## src/rtl/pic_ctrl_sequencer.sv

```systemverilog
// pic_ctrl_sequencer
// Instruction fetch/decode/sequencing unit for a PIC16F-compatible core.
// Runs the Q1..Q4 instruction cycle, owns PC and IR, decodes IR into ALU
// controls, resolves conditional skips and drives stack push/pop.
//
// Ports:
//   clk, rst_n          core clock (one Q-phase per edge), async active-low reset
//   pm_addr / pm_data   program memory address (= PC) and returned word
//   q_phase             current phase, 0=Q1 .. 3=Q4
//   alu_op, alu_d       ALU operation and destination (0=W, 1=f)
//   alu_d_wr_en         result write request, Q4 only
//   alu_status_wr_en    status update request, Q4 only
//   alu_b_in            bit index IR[9:7]
//   alu_lit_sel         1 = operand from literal, 0 = from register file
//   literal, rf_addr    IR[7:0], IR[6:0]
//   alu_z_res           ALU zero result, sampled at end of Q4
//   alu_bit_test_res    ALU bit-test result, sampled at end of Q4
//   pclath_hi           PCLATH[4:3] for GOTO/CALL targets
//   stack_top           return address at top of stack
//   stack_push(_addr)   Q4 push strobe and return address (= PC)
//   stack_pop           Q4 pop strobe
module pic_ctrl_sequencer #(
    parameter logic [12:0] RESET_VECTOR = 13'h0000
) (
    input  logic        clk,
    input  logic        rst_n,
    output logic [12:0] pm_addr,
    input  logic [13:0] pm_data,
    output logic [1:0]  q_phase,
    output logic [3:0]  alu_op,
    output logic        alu_d,
    output logic        alu_d_wr_en,
    output logic        alu_status_wr_en,
    output logic [2:0]  alu_b_in,
    output logic        alu_lit_sel,
    output logic [7:0]  literal,
    output logic [6:0]  rf_addr,
    input  logic        alu_z_res,
    input  logic        alu_bit_test_res,
    input  logic [1:0]  pclath_hi,
    input  logic [12:0] stack_top,
    output logic        stack_push,
    output logic [12:0] stack_push_addr,
    output logic        stack_pop
);

    // ALU operation encodings shared with the ALU
    localparam logic [3:0] OP_ADD    = 4'd0;
    localparam logic [3:0] OP_SUB    = 4'd1;
    localparam logic [3:0] OP_AND    = 4'd2;
    localparam logic [3:0] OP_OR     = 4'd3;
    localparam logic [3:0] OP_XOR    = 4'd4;
    localparam logic [3:0] OP_COM    = 4'd5;
    localparam logic [3:0] OP_INC    = 4'd6;
    localparam logic [3:0] OP_DEC    = 4'd7;
    localparam logic [3:0] OP_RRF    = 4'd8;
    localparam logic [3:0] OP_RLF    = 4'd9;
    localparam logic [3:0] OP_SWAPF  = 4'd10;
    localparam logic [3:0] OP_BC     = 4'd11;
    localparam logic [3:0] OP_BS     = 4'd12;
    localparam logic [3:0] OP_ZERO   = 4'd13;
    localparam logic [3:0] OP_PASSW  = 4'd14;
    localparam logic [3:0] OP_PASSLF = 4'd15;

    typedef enum logic [1:0] {Q1 = 2'd0, Q2 = 2'd1, Q3 = 2'd2, Q4 = 2'd3} phase_t;

    phase_t      phase, phase_next;
    logic [12:0] pc, pc_next;
    logic [13:0] ir, ir_next;

    logic       dec_wr, dec_st;
    logic       is_fsz, is_btest, is_branch, is_call, is_return, is_retlw;
    logic       skip;

    always_ff @(posedge clk or negedge rst_n) begin
        if (!rst_n) begin
            phase <= Q1;
            pc    <= RESET_VECTOR;
            ir    <= '0;
        end else begin
            phase <= phase_next;
            pc    <= pc_next;
            ir    <= ir_next;
        end
    end

    // Decode: purely a function of IR, so stable over the whole cycle
    always_comb begin
        alu_op      = OP_PASSW;
        alu_d       = 1'b0;
        dec_wr      = 1'b0;
        dec_st      = 1'b0;
        alu_lit_sel = 1'b0;
        is_fsz      = 1'b0;
        is_btest    = 1'b0;
        is_branch   = 1'b0;
        is_call     = 1'b0;
        is_retlw    = 1'b0;
        is_return   = (ir == 14'h0008);
        unique case (ir[13:12])
            2'b00: begin
                alu_d  = ir[7];
                dec_wr = 1'b1;
                dec_st = 1'b1;
                unique case (ir[11:8])
                    4'h0: begin
                        // MOVWF writes f; NOP/RETURN/CLRWDT/SLEEP/RETFIE write nothing
                        alu_op = OP_PASSW;
                        alu_d  = 1'b1;
                        dec_wr = ir[7];
                        dec_st = 1'b0;
                    end
                    4'h1: alu_op = OP_ZERO;
                    4'h2: alu_op = OP_SUB;
                    4'h3: alu_op = OP_DEC;
                    4'h4: alu_op = OP_OR;
                    4'h5: alu_op = OP_AND;
                    4'h6: alu_op = OP_XOR;
                    4'h7: alu_op = OP_ADD;
                    4'h8: alu_op = OP_PASSLF;
                    4'h9: alu_op = OP_COM;
                    4'hA: alu_op = OP_INC;
                    4'hB: begin alu_op = OP_DEC; dec_st = 1'b0; is_fsz = 1'b1; end
                    4'hC: alu_op = OP_RRF;
                    4'hD: alu_op = OP_RLF;
                    4'hE: alu_op = OP_SWAPF;
                    4'hF: begin alu_op = OP_INC; dec_st = 1'b0; is_fsz = 1'b1; end
                endcase
            end
            2'b01: begin
                alu_d = 1'b1;
                unique case (ir[11:10])
                    2'b00: begin alu_op = OP_BC; dec_wr = 1'b1; end
                    2'b01: begin alu_op = OP_BS; dec_wr = 1'b1; end
                    2'b10: begin alu_op = OP_BC; is_btest = 1'b1; end
                    2'b11: begin alu_op = OP_BS; is_btest = 1'b1; end
                endcase
            end
            2'b10: begin
                is_branch = 1'b1;
                is_call   = ~ir[11];
            end
            2'b11: begin
                alu_lit_sel = 1'b1;
                dec_wr      = 1'b1;
                casez (ir[11:8])
                    4'b00??: alu_op = OP_PASSLF;
                    4'b01??: begin alu_op = OP_PASSLF; is_retlw = 1'b1; end
                    4'b1000: begin alu_op = OP_OR;  dec_st = 1'b1; end
                    4'b1001: begin alu_op = OP_AND; dec_st = 1'b1; end
                    4'b1010: begin alu_op = OP_XOR; dec_st = 1'b1; end
                    4'b110?: begin alu_op = OP_SUB; dec_st = 1'b1; end
                    4'b111?: begin alu_op = OP_ADD; dec_st = 1'b1; end
                    default: begin alu_op = OP_PASSLF; dec_wr = 1'b0; end
                endcase
            end
        endcase
    end

    assign skip = (is_fsz & alu_z_res) | (is_btest & alu_bit_test_res);

    // Phase advance and Q4 commit of PC/IR
    always_comb begin
        pc_next = pc;
        ir_next = ir;
        unique case (phase)
            Q1: phase_next = Q2;
            Q2: phase_next = Q3;
            Q3: phase_next = Q4;
            Q4: phase_next = Q1;
        endcase
        if (phase == Q4) begin
            if (is_branch) begin
                ir_next = '0;
                pc_next = {pclath_hi, ir[10:0]};
            end else if (is_return || is_retlw) begin
                ir_next = '0;
                pc_next = stack_top;
            end else if (skip) begin
                ir_next = '0;
                pc_next = pc + 13'd1;
            end else begin
                ir_next = pm_data;
                pc_next = pc + 13'd1;
            end
        end
    end

    assign q_phase          = phase;
    assign pm_addr          = pc;
    assign alu_b_in         = ir[9:7];
    assign literal          = ir[7:0];
    assign rf_addr          = ir[6:0];
    assign alu_d_wr_en      = dec_wr & (phase == Q4);
    assign alu_status_wr_en = dec_st & (phase == Q4);
    assign stack_push       = is_call & (phase == Q4);
    assign stack_push_addr  = pc;
    assign stack_pop        = (is_return | is_retlw) & (phase == Q4);

endmodule

```

## config.mk

```make
export PLATFORM = asap7
export DESIGN_NAME = pic_ctrl_sequencer
export DESIGN_NICKNAME = d
export VERILOG_FILES = /design/src/rtl/pic_ctrl_sequencer.sv
export SDC_FILE = /design/constraint.sdc
export NUM_CORES = 1
export LEC_CHECK = 0
export ABC_AREA = 0
export BUFFER_PORTS_ARGS = -buffer_cell BUFx2_ASAP7_75t_R
export CAP_MARGIN = 20
export CELL_PAD_IN_SITES_DETAIL_PLACEMENT = 0
export CELL_PAD_IN_SITES_GLOBAL_PLACEMENT = 1
export CORE_UTILIZATION = 35
export CORNER = TC
export CTS_BUF_LIST = BUFx4_ASAP7_75t_R BUFx8_ASAP7_75t_R BUFx16f_ASAP7_75t_R
export DETAILED_ROUTE_END_ITERATION = 8
export PLACE_DENSITY_LB_ADDON = 0.1
export SLEW_MARGIN = 20
export SYNTH_ARGS = -nofsm -noshare
export SYNTH_HDL_FRONTEND = slang
export SYNTH_SLANG_ARGS = --single-unit
```

## constraint.sdc

```tcl
# times in ps, capacitances in fF
create_clock -name clk -period 555 [get_ports clk]
set_clock_uncertainty 15 [all_clocks]
set_input_delay 111 -clock clk [delete_from_list [all_inputs] [get_ports clk]]
set_output_delay 111 -clock clk [all_outputs]
set_load 0.5 [all_outputs]
```

==> flow_metrics.env <==
export IMPL_status="finished clean"
export IMPL_final_cell_mix="88 x BUFx2, 30 x INVx1, 29 x DFFASRHQNx1, 29 x TIEHIx1"
export IMPL_avgSynthCellArea_um2=0.130
export IMPL_synth_cell_types=34
export IMPL_netlist_instances=262
export IMPL_grt_pass1_vias=2633
export IMPL_crit_chain="INVx1 -> AND3x1 -> OR2x6 -> AND2x2 -> BUFx2"
export IMPL_overflow=0
export IMPL_cp_arrival_ps=375
export IMPL_leakagePower_nw=28.1
export IMPL_ys_ff_latch=29
export IMPL_yosys_area_top_type_share_pct=32.4
export IMPL_first_pass_iters=3
export IMPL_hold_violations=0
export IMPL_ys_seq_area_share_pct=32.4
export IMPL_ys_flop_type="DFFASRHQNx1"
export IMPL_clkLatencyLatePin_ps=55
export IMPL_stdcell_count=411
export IMPL_hold_buffers=0
export IMPL_critical_path_class="reg2out"
export IMPL_cp_end_kind="output pin"
export IMPL_max_clock_path_buffers=2
export IMPL_r2r_setup_slack_ps=173
export IMPL_n_antenna_cell=0
export IMPL_cts_resized_gates=0
export IMPL_fin_tns_setup_ps=0
export IMPL_grt_max_degree=30
export IMPL_rsz0062_at_grt="no"
export IMPL_m4WireLength_um=95
export IMPL_die_w_um=11.8
export IMPL_dieArea_um2=140
export IMPL_seq_area_um2=11.0
export IMPL_synth_top_cell_by_area="DFFASRHQNx1"
export IMPL_antenna_left=0
export IMPL_cts_buffers=5
export IMPL_cts_setup_buffers=0
export IMPL_grt_usage_pct=7.39
export IMPL_grt_pass1_wl_um=1300
export IMPL_io_buffers=88
export IMPL_ir_drop_mv=1.95
export IMPL_synth_area_um2=33.9
export IMPL_clk_pin_slew_ps=21
export IMPL_core_area_um2=95.0
export IMPL_avgRoutedWirePerCell_um=2.08
export IMPL_gp_congestion=0.536
export IMPL_post_place_ws_ps=120
export IMPL_synthTopCellsByArea="DFFASRHQNx1 32%, BUFx2 8.6%, AO22x2 4.3%"
export IMPL_cts_root_buf="BUFx4"
export IMPL_cap_viol_max_count=0
export IMPL_power_density_mw_per_mm2=7260
export IMPL_max_freq_mhz=2000
export IMPL_slew_headroom_pct=49.6
export IMPL_cts_tree="done"
export IMPL_worst_slack_ps=54.4
export IMPL_synth_async_sr_flop_share_pct=100
export IMPL_multi_input_area_um2=17.7
export IMPL_vias_per_cell=6.81
export IMPL_fillers=513
export IMPL_path_delay_family="simple AND/OR/NAND/NOR gates"
export IMPL_drc=0
export IMPL_fin_crit_sh_pct=90.2
export IMPL_htree_levels=2
export IMPL_mostFrequentLayoutCell="BUFx2"
export IMPL_worstHoldPathType="reg2reg"
export IMPL_yosysWarnings=1
export IMPL_period_minus_slack_ps=501
export IMPL_initial_core_util_pct=35.7
export IMPL_stdcell_area_um2=40.6
export IMPL_slowest_stage="DFFASRHQNx1"
export IMPL_dr_wl_m3_um=382
export IMPL_row_count=36
export IMPL_holdWs_ps=46.7
export IMPL_finalSetupViolCount=0
export IMPL_clock_sinks=29
export IMPL_die_y_um=11.8
export IMPL_dpl_cell_area_um2=39.9
export IMPL_cp_start_kind="register"
export IMPL_crit_required_ps=429
export IMPL_num_io_pins=89
export IMPL_syn_to_final_growth_pct=19.7
export IMPL_drt_iter0_markers=91
export IMPL_tightestPinTransition_ps=161
export IMPL_drt_total_wl_um=855
export IMPL_path_max_fanout=14
export IMPL_placedCellCount=403
export IMPL_routedLengthm2_um=328
export IMPL_nNetsFinal=371
export IMPL_slowest_delay_ps=104
export IMPL_crit_buf_inv=2
export IMPL_hpwlAfterDp_um=645
export IMPL_vias=2800
export IMPL_layout_drive_gt1_share_pct=45.1
export IMPL_drv_slew=0
==> per-stage QoR <==
stage	power, mW	util [%]
after detailed placement	0.255	42.0
final	0.295	42.8
after global placement	0.255	42.0
after CTS	0.297	42.8
after floorplan	0.223	-
after global routing	0.307	42.8
==> cells by family (layout without fill, tap and decap cells) <==
family                 Yosys count  in the layout  share of synthesized area (%)
other                            1             29                          0.129
AO/OA/AOI/OAI                   79             79                           29.2
flip-flops                      29             29                           32.4
XOR/XNOR                         7              7                           3.31
AND/OR/NAND/NOR                 68             68                           19.8
buffers and inverters           78            127                           15.2
==> routing by layer <==
layer / track usage, % / vias up / share of wire (%)
M1: - / 1013 / -
M2: 16.8 / 1542 / 38
M3: 13.4 / 192 / 45
M4: 3.29 / 53 / 11
M5: 3.01 / 0 / 5.6
M6: 0 / 0 / 0
M7: 0 / - / 0
==> state kept, by name (all words and copies together), names as in the netlist <==
signal and cells:
pm_addr 13, q_phase 2, ir 14
==> worst reg2reg max path: stages, from the launching register on <==
cell and delay (ps):
DFFASRHQNx1 104, INVx1 66, AND3x1 66, NOR2x1 58, OA21x2 45, OA21x2 24
==> final timing paths <==
| check | cells past startpoint | end | start |
|---|---|---|---|
| worst min register to register | 1 | pm_addr[3] | ir[3] |
| max in group asynchronous | 1 | ir[11] | rst_n |
| worst max-delay path | 5 | stack_pop | ir[10] |
| worst max register to register | 5 | pm_addr[1] | ir[10] |
| worst min-delay path | 1 | pm_addr[3] | ir[3] |
| min in group asynchronous | 1 | ir[9] | rst_n |
==> report_power, final <==
group	switching [mW]	total (mW)	leakage (nW)	internal, mW
logic	0.0547	0.143	22.2	0.0882
clock network	0.0238	0.0418	0.801	0.0180
registers	0.0322	0.110	5.09	0.0780
==> area by class of cell <==
class	count	share of cell area (%)
inverter	30	3.23
clock buffer	5	1.26
clock inverter	3	0.502
sequential	29	27.1
timing repair buffer	89	16.0
tap	72	5.17
tie	29	3.12
multi-input combinational	154	43.7
==> synth_stat cells, types with 3 or more instances <==
library cell	n
OR4x1	3
DFFASRHQNx1	29
AO21x1	14
OA21x2	10
AND4x1	5
BUFx2	40
AO32x1	5
AND2x2	14
AOI221x1	4
XNOR2x2	5
BUFx3	3
OA211x2	4
NAND2x1	3
BUFx6f	3
AOI21x1	3
NOR2x1	8
AND3x1	12
INVx1	30
AO221x1	3
AOI22x1	7
AO22x1	7
AO22x2	10
OR3x1	14
OAI21x1	10
No activity file was read; power rests on OpenSTA's default activity.
